[src/rtl/coherence_agent.sv]
// Cache-side MSI snooping agent: victim writeback, BusRd/BusRdX block fill,
// and snoop responses (hit report, Modified data supply, downgrade/invalidate).
module coherence_agent #(
  parameter int CPUID = 0
) (
  input  logic        CLK,
  input  logic        RST,
  input  logic        miss_req,
  input  logic        miss_write,
  input  logic [31:0] miss_addr,
  input  logic        victim_dirty,
  input  logic [31:0] victim_addr,
  input  logic [31:0] victim_data0,
  input  logic [31:0] victim_data1,
  output logic        miss_done,
  output logic [31:0] fill_data0,
  output logic [31:0] fill_data1,
  output logic [1:0]  fill_state,
  output logic [31:0] snp_addr,
  input  logic [1:0]  snp_state,
  input  logic [31:0] snp_data0,
  input  logic [31:0] snp_data1,
  output logic        snp_wen,
  output logic [1:0]  snp_newstate,
  output logic        dREN,
  output logic        dWEN,
  output logic [31:0] daddr,
  output logic [31:0] dstore,
  input  logic [31:0] dload,
  input  logic        dwait,
  output logic        cctrans,
  output logic        ccwrite,
  input  logic        ccwait,
  input  logic        ccinv,
  input  logic [31:0] ccsnoopaddr
);

  localparam logic [1:0] ST_I = 2'b00;
  localparam logic [1:0] ST_S = 2'b01;
  localparam logic [1:0] ST_M = 2'b10;

  typedef enum logic [3:0] {
    IDLE, VWB0, VWB1, REQ, FILL0, FILL1, DONE, SNOOP, SWB0, SWB1
  } state_t;

  state_t      r_state, w_next, r_saved;
  logic [31:0] r_fill0, r_fill1;
  logic [1:0]  r_fill_state;
  logic        w_cap0, w_cap1;
  logic        w_unused_ok;

  assign w_unused_ok = ^{miss_addr[2:0], victim_addr[2:0], ccsnoopaddr[2:0], 1'(CPUID)};

  assign snp_addr   = ccsnoopaddr;
  assign fill_data0 = r_fill0;
  assign fill_data1 = r_fill1;
  assign fill_state = r_fill_state;

  // Word 0 lands from REQ (unless a snoop preempts) or from the post-snoop retry.
  assign w_cap0 = ((r_state == REQ) && !ccwait && !dwait) || ((r_state == FILL0) && !dwait);
  assign w_cap1 = (r_state == FILL1) && !dwait;

  always_ff @(posedge CLK) begin
    if (RST) begin
      r_state <= IDLE;
    end else begin
      r_state <= w_next;
    end
  end

  always_ff @(posedge CLK) begin
    if (RST) begin
      r_saved      <= IDLE;
      r_fill0      <= '0;
      r_fill1      <= '0;
      r_fill_state <= ST_I;
    end else begin
      if (ccwait && (r_state == IDLE)) r_saved <= IDLE;
      if (ccwait && (r_state == REQ))  r_saved <= FILL0;
      if (w_cap0) r_fill0 <= dload;
      if (w_cap1) begin
        r_fill1      <= dload;
        r_fill_state <= miss_write ? ST_M : ST_S;
      end
    end
  end

  always_comb begin
    w_next = r_state;
    case (r_state)
      IDLE: begin
        if (ccwait)        w_next = SNOOP;
        else if (miss_req) w_next = victim_dirty ? VWB0 : REQ;
      end
      VWB0:  if (!dwait) w_next = VWB1;
      VWB1:  if (!dwait) w_next = REQ;
      REQ: begin
        if (ccwait)      w_next = SNOOP;
        else if (!dwait) w_next = FILL1;
      end
      FILL0: if (!dwait) w_next = FILL1;
      FILL1: if (!dwait) w_next = DONE;
      DONE:  w_next = IDLE;
      SNOOP: w_next = (snp_state == ST_M) ? SWB0 : r_saved;
      SWB0:  if (!dwait) w_next = SWB1;
      SWB1:  if (!dwait) w_next = r_saved;
      default: w_next = IDLE;
    endcase
  end

  always_comb begin
    miss_done    = 1'b0;
    dREN         = 1'b0;
    dWEN         = 1'b0;
    daddr        = '0;
    dstore       = '0;
    cctrans      = 1'b0;
    ccwrite      = 1'b0;
    snp_wen      = 1'b0;
    snp_newstate = ST_I;
    case (r_state)
      VWB0: begin
        dWEN   = 1'b1;
        daddr  = {victim_addr[31:3], 3'b000};
        dstore = victim_data0;
      end
      VWB1: begin
        dWEN   = 1'b1;
        daddr  = {victim_addr[31:3], 3'b100};
        dstore = victim_data1;
      end
      REQ, FILL0: begin
        dREN    = 1'b1;
        cctrans = 1'b1;
        ccwrite = miss_write;
        daddr   = {miss_addr[31:3], 3'b000};
      end
      FILL1: begin
        dREN    = 1'b1;
        cctrans = 1'b1;
        ccwrite = miss_write;
        daddr   = {miss_addr[31:3], 3'b100};
      end
      DONE: miss_done = 1'b1;
      SNOOP: begin
        if (snp_state == ST_M) begin
          cctrans = 1'b1;
          ccwrite = 1'b1;
        end else if (snp_state == ST_S) begin
          cctrans = 1'b1;
          snp_wen = ccinv;
        end
      end
      SWB0: begin
        dWEN    = 1'b1;
        cctrans = 1'b1;
        ccwrite = 1'b1;
        daddr   = {ccsnoopaddr[31:3], 3'b000};
        dstore  = snp_data0;
      end
      SWB1: begin
        dWEN         = 1'b1;
        cctrans      = 1'b1;
        ccwrite      = 1'b1;
        daddr        = {ccsnoopaddr[31:3], 3'b100};
        dstore       = snp_data1;
        snp_wen      = !dwait;
        snp_newstate = ccinv ? ST_I : ST_S;
      end
      default: ;
    endcase
  end

endmodule

[config.mk]
export PLATFORM = ihp-sg13g2
export DESIGN_NAME = coherence_agent
export DESIGN_NICKNAME = d
export VERILOG_FILES = /design/src/rtl/coherence_agent.sv
export SDC_FILE = /design/constraint.sdc
export NUM_CORES = 1
export LEC_CHECK = 0
export ABC_AREA = 0
export BUFFER_PORTS_ARGS = -buffer_cell sg13g2_buf_4
export CAP_MARGIN = 20
export CORE_MARGIN = 35
export CORE_UTILIZATION = 30
export CTS_BUF_LIST = sg13g2_buf_4
export CTS_CLUSTER_DIAMETER = 30
export DETAILED_ROUTE_END_ITERATION = 7
export PLACE_DENSITY = 0.63
export SLEW_MARGIN = 10
export SYNTH_ARGS = -nofsm -noshare
export SYNTH_HDL_FRONTEND = slang
export SYNTH_SLANG_ARGS = --single-unit
[constraint.sdc]
create_clock -name CLK -period 1.6 [get_ports CLK]
set_input_delay 0 -clock CLK [delete_from_list [all_inputs] [get_ports CLK]]
set_output_delay 0 -clock CLK [all_outputs]
set_load 0.005 [all_outputs]
==> flow_metrics.tcl, run 1 <==
set metrics [dict create \
    start_kind "flip-flop" \
    synth.area.top_cells "dfrbpq_1 39%, nand2_1 11%, a21oi_1 11%, a22oi_1 8.0%, o21ai_1 7.2%" \
    synth-seq-cells 71 \
    synth_area_per_cell_um2 13.2 \
    die_y_um 243 \
    syn_area_um2 8930 \
    hold_depth 0 \
    cp.depth 9 \
    tns_ns 0 \
    run_status "finished, violations left" \
    worst_pin_slew_ns 0.362 \
    clk_pin_slew_ns 0.04 \
    max_freq_mhz 692 \
    utilization_pct 56.4 \
    cpLargestDelayFamily "buffers and inverters" \
    clock_latency_ns 0.29 \
    routabilityCongestion 0.721 \
    placement.io_buffers 420 \
    vias 6615 \
    synth_cells 675 \
    cts_tree "done" \
    grt_pass1_vias 6743 \
    die-width_um 243 \
    ios 436 \
    holdCritPathClass "in -> out" \
    totalWireLength_mm 48.7 \
    clockBufferDepth 2 \
    cp_max_fo 8 \
    slew_violations 0 \
    r2r-start "r_state[2]" \
    worst_ir_drop_vdd_mv 11.1 \
    fin_crit_ns 1.45 \
    setup_violations 0 \
    taps 0 \
    htree_levels 4 \
    grt_pass1_wl_mm 63.6 \
    crit_path_frequent_cell "buf_4" \
    p_per_area_nw_per_um2 470 \
    grt.total_usage_pct 10.4 \
    wl_per_cell_um 39.6 \
    via_per_inst 5.38 \
    drv_fanout 1 \
    crit_path_cell_trace "buf_4 > nor2b_2 > and2_2 > buf_4 > buf_4 > buf_1 > a22oi_1 > o21ai_1 > buf_4" \
    min_from "ccsnoopaddr[0]" \
    dp_cells 1162 \
    wl_metal3_mm 21.4 \
    crit_start "r_state[2]" \
    yosys.area.top_type "dfrbpq_1" \
    cp.required_ns 1.60 \
    drcViolationCount 0 \
    coreArea_um2 28700 \
    timing_worst_setup_path_type "reg -> out" \
    synth.most_common_cell "nand2_1" \
    rr_worst_depth 6 \
    antenna_found_initial 0 \
    initial_core_util_pct 31.2 \
    final_nets 1488 \
    ys.warnings.count 1 \
    setup_ws_ns 0.154 \
    cp_data_arrival_time_ns 1.45 \
    drv_cap 0 \
    dr_wl_metal4_mm 1.31 \
    post-place-ws_ns 0.218 \
    critPathMaxStageDelay_ns 0.21 \
    relSlewSlack_pct 85.6 \
    grt-ovfl-total 0 \
    synth_commonest_cells "141 x nand2_1, 108 x a21oi_1, 71 x dfrbpq_1, 71 x o21ai_1, 66 x a22oi_1" \
    synth-main-ff-cell "dfrbpq_1" \
    finalClockSkew_ns 0.00777 \
    layoutNonFillerInstCount 1229 \
    yosys.cell_types.count 29 \
    p_leak_nw 917 \
    diodes 0 \
    netlist.area_leader.share_pct 39.0 \
    rows 44 \
    numCtsBuffers 17 \
    drt_pass1_iterations 4 \
    drtIter0Drc 401 \
    crit_path_end_kind "primary output" \
    cp_num_buf_inv 5 \
    die-area_um2 58800 \
    violations "max-fanout violations" \
    drive_above_1_share_pct 38.6 \
    cp_slowest_cell "dfrbpq_1" \
    area_growth_syn_to_layout_pct 81.1 \
    cts_root_buffer "buf_4" \
    hold_viol 0 \
    dp_hpwl_mm 44.0 \
    ys_seq_area_share_pct 39.0 \
    metal2Wirelength_mm 26.0 \
    timing.final.crit_share_pct 90.3 \
    cts_sinks 71 \
    grt_max_degree 17 \
    antenna_left 0 \
]
==> power by group <==
group / internal (mW) / switching (mW)
sequential: 2.64 / 0.0809
clock: 0.403 / 0.423
combinational: 2.06 / 1.99
==> registers in the layout, indices dropped and copies added, names as in the netlist <==
| register | cells |
|---|---|
| fill_data0 | 32 |
| fill_data1 | 32 |
| r_state | 4 |
| fill_state | 2 |
| r_saved | 1 |
==> placed cells by master (no fill, tap or decap) <==
cell type,n
buf_4,440
nand2_1,140
a21oi_1,108
buf_1,73
o21ai_1,71
tiehi,71
dfrbpq_1,69
a22oi_1,66
inv_1,42
and2_1,37
dlygate4sd3_1,36
buf_2,18
nor2_1,9
nand2b_1,9
nor2b_2,4
nor2b_1,4
nor3_1,4
a21o_1,4
nor2_2,3
tielo,3
and2_2,2
nand3_1,2
a221oi_1,2
buf_8,2
dfrbpq_2,2
nand2_2,1
or2_2,1
inv_2,1
mux2_1,1
nand3b_1,1
nand4_1,1
nor3_2,1
nor4_1,1
==> path summary, 6_finish.rpt <==
kind                                       end  slack, ns
worst max-delay path                dstore[25]       0.15
worst min-delay path               snp_addr[0]   0.000004
worst max register to register  fill_data0[24]       0.26
worst min register to register  fill_data0[29]       0.30
==> layer usage <==
metal,global-route usage [%],vias to the layer above,part of all wire [%]
Metal1,-,3339,-
Metal4,0.0660,0,2.7
Metal5,0,-,0
Metal2,25.9,3148,53
Metal3,16.5,128,44
==> worst register-to-register path, stage delays in order (launching register included) <==
cell and delay [ns]:
dfrbpq_1 0.23, nor2b_2 0.18, a22oi_1 0.13, nand2b_1 0.32
buf_1 0.23, nand2_1 0.07, a21oi_1 0.07
==> logic make-up after synthesis <==
logic type | count (synthesis) | share of synthesized area (%)
AOI/OAI and AO/OA | 251 | 27.1
other | 2 | 0.163
muxes | 1 | 0.203
buffers and inverters | 130 | 13.9
and+or+nand+nor | 220 | 19.7
DFF | 71 | 39.0
==> timing repair <==
action                                  in CTS  in global routing
hold endpoints to repair                    67                  1
hold buffers                                35                  1
endpoints found under the setup margin      18                 59
gates resized for setup                      3                 22
setup buffers                                0                  5
pin swaps                                    0                  1
==> layout make-up <==
class	count	area (um^2)
clock inverters	9	49.0
clock buffers	17	247
repair buffers	552	7470
tie cells	74	537
fillers	1631	12500
inverters	34	187
multi-input cells	472	4210
flip-flops and latches	71	3480
==> metrics by stage <==
| stage | hold WS [ns] | power (mW) | cell area, um^2 |
|---|---|---|---|
| after floorplan | 0.0287 | 4.60 | 9450 |
| after global placement | 0.0000202 | 6.65 | 15200 |
| after detailed placement | 0.0000202 | 6.65 | 15200 |
| after CTS | 0.0000202 | 7.56 | 16100 |
| after global routing | 0.0000474 | 8.05 | 16200 |
| final | 0.00000417 | 7.61 | 16200 |
(Power assumes the default switching activity.)
==> run 2, diff against run 1 <==
--- a/config.mk
+++ b/config.mk
@@ -8,12 +8,11 @@
 export ABC_AREA = 0
 export BUFFER_PORTS_ARGS = -buffer_cell sg13g2_buf_4
 export CAP_MARGIN = 20
-export CORE_MARGIN = 35
+export CORE_MARGIN = 20
 export CORE_UTILIZATION = 30
 export CTS_BUF_LIST = sg13g2_buf_4
 export CTS_CLUSTER_DIAMETER = 30
 export DETAILED_ROUTE_END_ITERATION = 7
-export PLACE_DENSITY = 0.63
 export SLEW_MARGIN = 10
 export SYNTH_ARGS = -nofsm -noshare
 export SYNTH_HDL_FRONTEND = slang
==> flow_metrics.tcl, run 2 (same netlist as run 1, synthesis figures left out) <==
set metrics [dict create \
    drcViolationCount 0 \
    wl_per_cell_um 33.4 \
    cts_root_buffer "buf_4" \
    clk_pin_slew_ns 0.04 \
    clockBufferDepth 2 \
    timing_worst_setup_path_type "reg -> out" \
    relSlewSlack_pct 88.7 \
    cts_tree "done" \
    start_kind "flip-flop" \
    diodes 0 \
    placement.io_buffers 420 \
    p_sw_mw 2.39 \
    cp.required_ns 1.60 \
    hold_viol 0 \
    cp_max_fo 8 \
    grt.total_usage_pct 11.5 \
    final_nets 1481 \
    finalClockSkew_ns 0.00781 \
    violations "max-fanout violations" \
    grt_max_degree 17 \
    drv_cap 0 \
    p_clk_share_pct 11.1 \
    holdWs_ns 0.00000406 \
    die_y_um 213 \
    cp_data_arrival_time_ns 1.45 \
    run_status "finished, violations left" \
    worst_pin_slew_ns 0.284 \
    dp_hpwl_mm 36.2 \
    die-width_um 213 \
    metal2Wirelength_mm 21.4 \
    drt_pass1_iterations 4 \
    hold_depth 0 \
    setup_violations 0 \
    tns_ns 0 \
    area_growth_syn_to_layout_pct 80.4 \
    sw_frac_of_total_pct 32.0 \
    setup_ws_ns 0.146 \
    die-area_um2 45200 \
    grt_pass1_wl_mm 55.9 \
    p_per_area_nw_per_um2 463 \
    p_seq_share_pct 36.5 \
    rows 44 \
    vias 6688 \
    crit_path_end_kind "primary output" \
    timing.final.crit_share_pct 90.8 \
    wl_metal3_mm 18.0 \
    fillers 1626 \
    holdCritPathClass "in -> out" \
    post-place-ws_ns 0.252 \
    rr_worst_depth 7 \
    slew_violations 0 \
    ios 436 \
    totalWireLength_mm 40.8 \
    grt-ovfl-total 0 \
    antenna_found_initial 0 \
    fin_area_um2 16100 \
    placed_area_um2 15200 \
    rsz0062_at_grt "no" \
    p_int_mw 5.07 \
    grt_pass1_vias 6749 \
    initial_core_util_pct 31.2 \
    taps 0 \
    final_common_cell "buf_4" \
    top_layer_used "Metal4" \
    worst_ir_drop_vdd_mv 8.42 \
    clock_latency_ns 0.29 \
    antenna_left 0 \
    dr_wl_metal4_mm 1.45 \
    routabilityCongestion 0.713 \
    drv_fanout 1 \
    drtIter0Drc 418 \
    htree_levels 4 \
    final_cell_mix "437 x buf_4, 140 x nand2_1, 108 x a21oi_1" \
    p_leak_nw 927 \
    coreArea_um2 28700 \
    cts_sinks 71 \
    fin_crit_ns 1.45 \
    via_per_inst 5.47 \
    numCtsBuffers 17 \
    max_freq_mhz 688 \
    comb_power_share_pct 52.5 \
    drive_above_1_share_pct 38.8 \
]
-- run 2: cell count changes in the layout (fill, tap and decap cells not counted), sizes merged --
cell	previous run	this run
buf	533	527
dlygate4sd3	36	35
-- run 2: what timing repair did --
action / CTS / global route
pin swaps: 0 / 3
setup buffers: 0 / 8
hold buffers: 35 / 0
setup endpoints to repair: 29 / 50
hold endpoints to repair: 67 / 0
gates resized for setup: 4 / 16
-- run 2: final cells by class --
cell class	count	area, um^2	area share (%)
Clock buffer	17	247	1.53
Clock inverter	9	49.0	0.304
Inverter	34	187	1.16
Multi-Input combinational cell	472	4210	26.1
Sequential cell	71	3480	21.6
Tie cell	74	537	3.33
Timing Repair Buffer	545	7410	46.0
-- run 2: power groups by stage --
stage                     combinational, mW  sequential [mW]  clock [mW]
final                                  3.92             2.72       0.827
after global routing                   4.23             2.73       0.926
after CTS                              3.82             2.72       0.859
after detailed placement               3.73             2.75           0
after global placement                 3.75             2.75           0
after floorplan                        1.88             2.72           0
-- run 2: path summary, 6_finish.rpt --
check | from | slack [ns] | end
setup / recovery | r_state[0] | 0.15 | dstore[7]
hold / removal | ccsnoopaddr[1] | 0.000004 | snp_addr[1]
setup reg to reg | r_state[0] | 0.24 | fill_data0[31]
hold reg to reg | fill_data1[5] | 0.30 | fill_data1[5]
-- run 2: metrics by stage --
step | power [mW] | utilization, % | instances
after floorplan | 4.60 | - | 747
after global placement | 6.49 | 52.9 | 1153
final | 7.46 | 56.2 | 1222
after global routing | 7.88 | 56.2 | 1222
after CTS | 7.40 | 55.9 | 1214
after detailed placement | 6.48 | 52.9 | 1153
-- run 2: worst max-delay path, stage by stage, from the launching register on --
cell,delay [ns]
dfrbpq_1,0.20
buf_2,0.12
nor2_2,0.10
and2_2,0.17
buf_1,0.09
buf_1,0.18
a22oi_1,0.12
o21ai_1,0.06
buf_4,0.12
-- run 2: metal layers --
metal,up-vias,global-route usage [%]
Metal1,3324,-
Metal2,3183,28.6
Metal3,181,18.1
Metal4,0,0.572
Metal5,-,0
==> run 3, diff against run 2 <==
--- a/config.mk
+++ b/config.mk
@@ -13,6 +13,7 @@
 export CTS_BUF_LIST = sg13g2_buf_4
 export CTS_CLUSTER_DIAMETER = 30
 export DETAILED_ROUTE_END_ITERATION = 7
+export RECOVER_POWER = 25
 export SLEW_MARGIN = 10
 export SYNTH_ARGS = -nofsm -noshare
 export SYNTH_HDL_FRONTEND = slang
==> flow_metrics.tcl, run 3 (same netlist as run 1, synthesis figures left out) <==
set metrics [dict create \
    run_status "finished, violations left" \
    violations "max-fanout violations" \
    cts_sinks 71 \
    grt-ovfl-total 0 \
    reg2reg_to "fill_data0[31]" \
    clockBufferDepth 2 \
    grt.total_usage_pct 11.5 \
    hold_viol 0 \
    clock_latency_ns 0.29 \
    p_clk_share_pct 11.2 \
    drv_fanout 1 \
    p_per_area_nw_per_um2 464 \
    finalClockSkew_ns 0.00760 \
    tns_ns 0 \
    placement.io_buffers 420 \
    ios 436 \
    clk_pin_slew_ns 0.04 \
    area_growth_syn_to_layout_pct 79.1 \
    setup_ws_ns 0.141 \
    cp.required_ns 1.60 \
    layoutNonFillerInstCount 1222 \
    slew_violations 0 \
    timing_worst_setup_path_type "reg -> out" \
    rrSetupSlack_ns 0.25 \
    final_cell_mix "381 x buf_4, 140 x nand2_1, 108 x a21oi_1" \
    numCtsBuffers 17 \
    die-area_um2 45200 \
    rsz0062_at_grt "no" \
    cts_tree "done" \
    min_from "ccsnoopaddr[1]" \
    p_sw_mw 2.37 \
    taps 0 \
    via_per_inst 5.46 \
    cp_max_fo 8 \
    dp_hpwl_mm 36.2 \
    r2r-start "r_state[0]" \
    die-width_um 213 \
    timing.final.crit_share_pct 91.2 \
    dp_cells 1153 \
    initial_core_util_pct 31.2 \
    setup_violations 0 \
    antenna_left 0 \
    worst_pin_slew_ns 0.284 \
    drv_cap 0 \
    grt_pass1_wl_mm 55.9 \
    p_int_mw 5.05 \
    final_nets 1481 \
    hold_depth 0 \
    drtIter0Drc 456 \
    fin_crit_ns 1.46 \
    comb_power_share_pct 52.2 \
    diodes 0 \
    coreArea_um2 28700 \
    drcViolationCount 0 \
    final_common_cell "buf_4" \
    vias 6672 \
    grt_max_degree 17 \
    antenna_found_initial 0 \
    post-place-ws_ns 0.252 \
    p_leak_nw 923 \
    rows 44 \
    min_to "snp_addr[1]" \
    worst_ir_drop_vdd_mv 8.42 \
    drive_above_1_share_pct 34.2 \
    rr_worst_depth 7 \
    relSlewSlack_pct 88.7 \
    grt_pass1_vias 6749 \
    drt_pass1_iterations 4 \
    htree_levels 4 \
    cp_data_arrival_time_ns 1.46 \
    sw_frac_of_total_pct 32.0 \
    cts_root_buffer "buf_4" \
    wl_per_cell_um 33.4 \
    crit_path_end_kind "primary output" \
    die_y_um 213 \
    routabilityCongestion 0.713 \
    holdCritPathClass "in -> out" \
    p_seq_share_pct 36.6 \
    start_kind "flip-flop" \
    totalWireLength_mm 40.8 \
    total_power_mw 7.42 \
    fillers 1639 \
    max_freq_mhz 685 \
]
-- run 3: cell count changes in the layout (fill, tap and decap cells not counted), sizes merged --
cell         previous run  this run
buf                   527       487
dlygate4sd2             0        40
-- run 3: per-layer routing --
| metal | track usage, % | up-vias | wire length [um] |
|---|---|---|---|
| Metal1 | - | 3323 | - |
| Metal2 | 28.6 | 3162 | 21000 |
| Metal3 | 18.1 | 187 | 18000 |
| Metal4 | 0.572 | 0 | 1780 |
| Metal5 | 0 | - | 0 |
-- run 3: worst max-delay path by stage --
stage	startpoint	endpoint	slack, ns	depth (start not counted)
after floorplan	r_state[2]	fill_data0[21]	0.63	8
after global placement	r_state[0]	fill_data0[28]	0.26	7
after detailed placement	r_state[0]	daddr[7]	0.25	8
after CTS	r_state[1]	dstore[28]	0.007	7
after global routing	r_state[0]	daddr[28]	0.005	8
final	r_state[0]	dstore[7]	0.14	8
-- run 3: cell type report --
| cell class | count | area, um^2 | area share (%) |
|---|---|---|---|
| inverter | 34 | 187 | 1.17 |
| sequential | 71 | 3480 | 21.8 |
| timing repair buffer | 545 | 7290 | 45.6 |
| clock buffer | 17 | 247 | 1.54 |
| multi-input combinational | 472 | 4210 | 26.3 |
| tie | 74 | 537 | 3.36 |
| clock inverter | 9 | 49.0 | 0.306 |
-- run 3: power by group through the flow --
stage / Clock, mW / Sequential (mW) / Combinational [mW]
floorplan: 0 / 2.72 / 1.88
global placement: 0 / 2.75 / 3.75
detailed placement: 0 / 2.75 / 3.73
CTS: 0.859 / 2.72 / 3.82
global route: 0.926 / 2.73 / 4.20
finish: 0.829 / 2.72 / 3.88
-- run 3: through the flow --
step	area, um^2	hold WS [ns]	util (%)
floorplan	9450	0.0287	-
global placement	15200	0.0000202	52.9
detailed placement	15200	0.0000202	52.9
CTS	16000	0.0000202	55.9
global route	16000	0.0000427	55.8
finish	16000	0.00000405	55.8
-- run 3: worst max-delay path, stage by stage, from the launching register on --
cell,delay [ns]
dfrbpq_1,0.21
buf_2,0.12
nor2_2,0.10
and2_2,0.17
buf_1,0.09
buf_1,0.18
a22oi_1,0.12
o21ai_1,0.07
buf_4,0.13
-- run 3: repair_timing --
action                                  4_1_cts  5_1_grt
hold buffers                                 35        0
resized for setup                             4       16
setup buffers                                 0        8
pin swaps                                     0        3
endpoints found under the setup margin       29       50
gates cloned                                  0        0
endpoints found under the hold margin        67        0
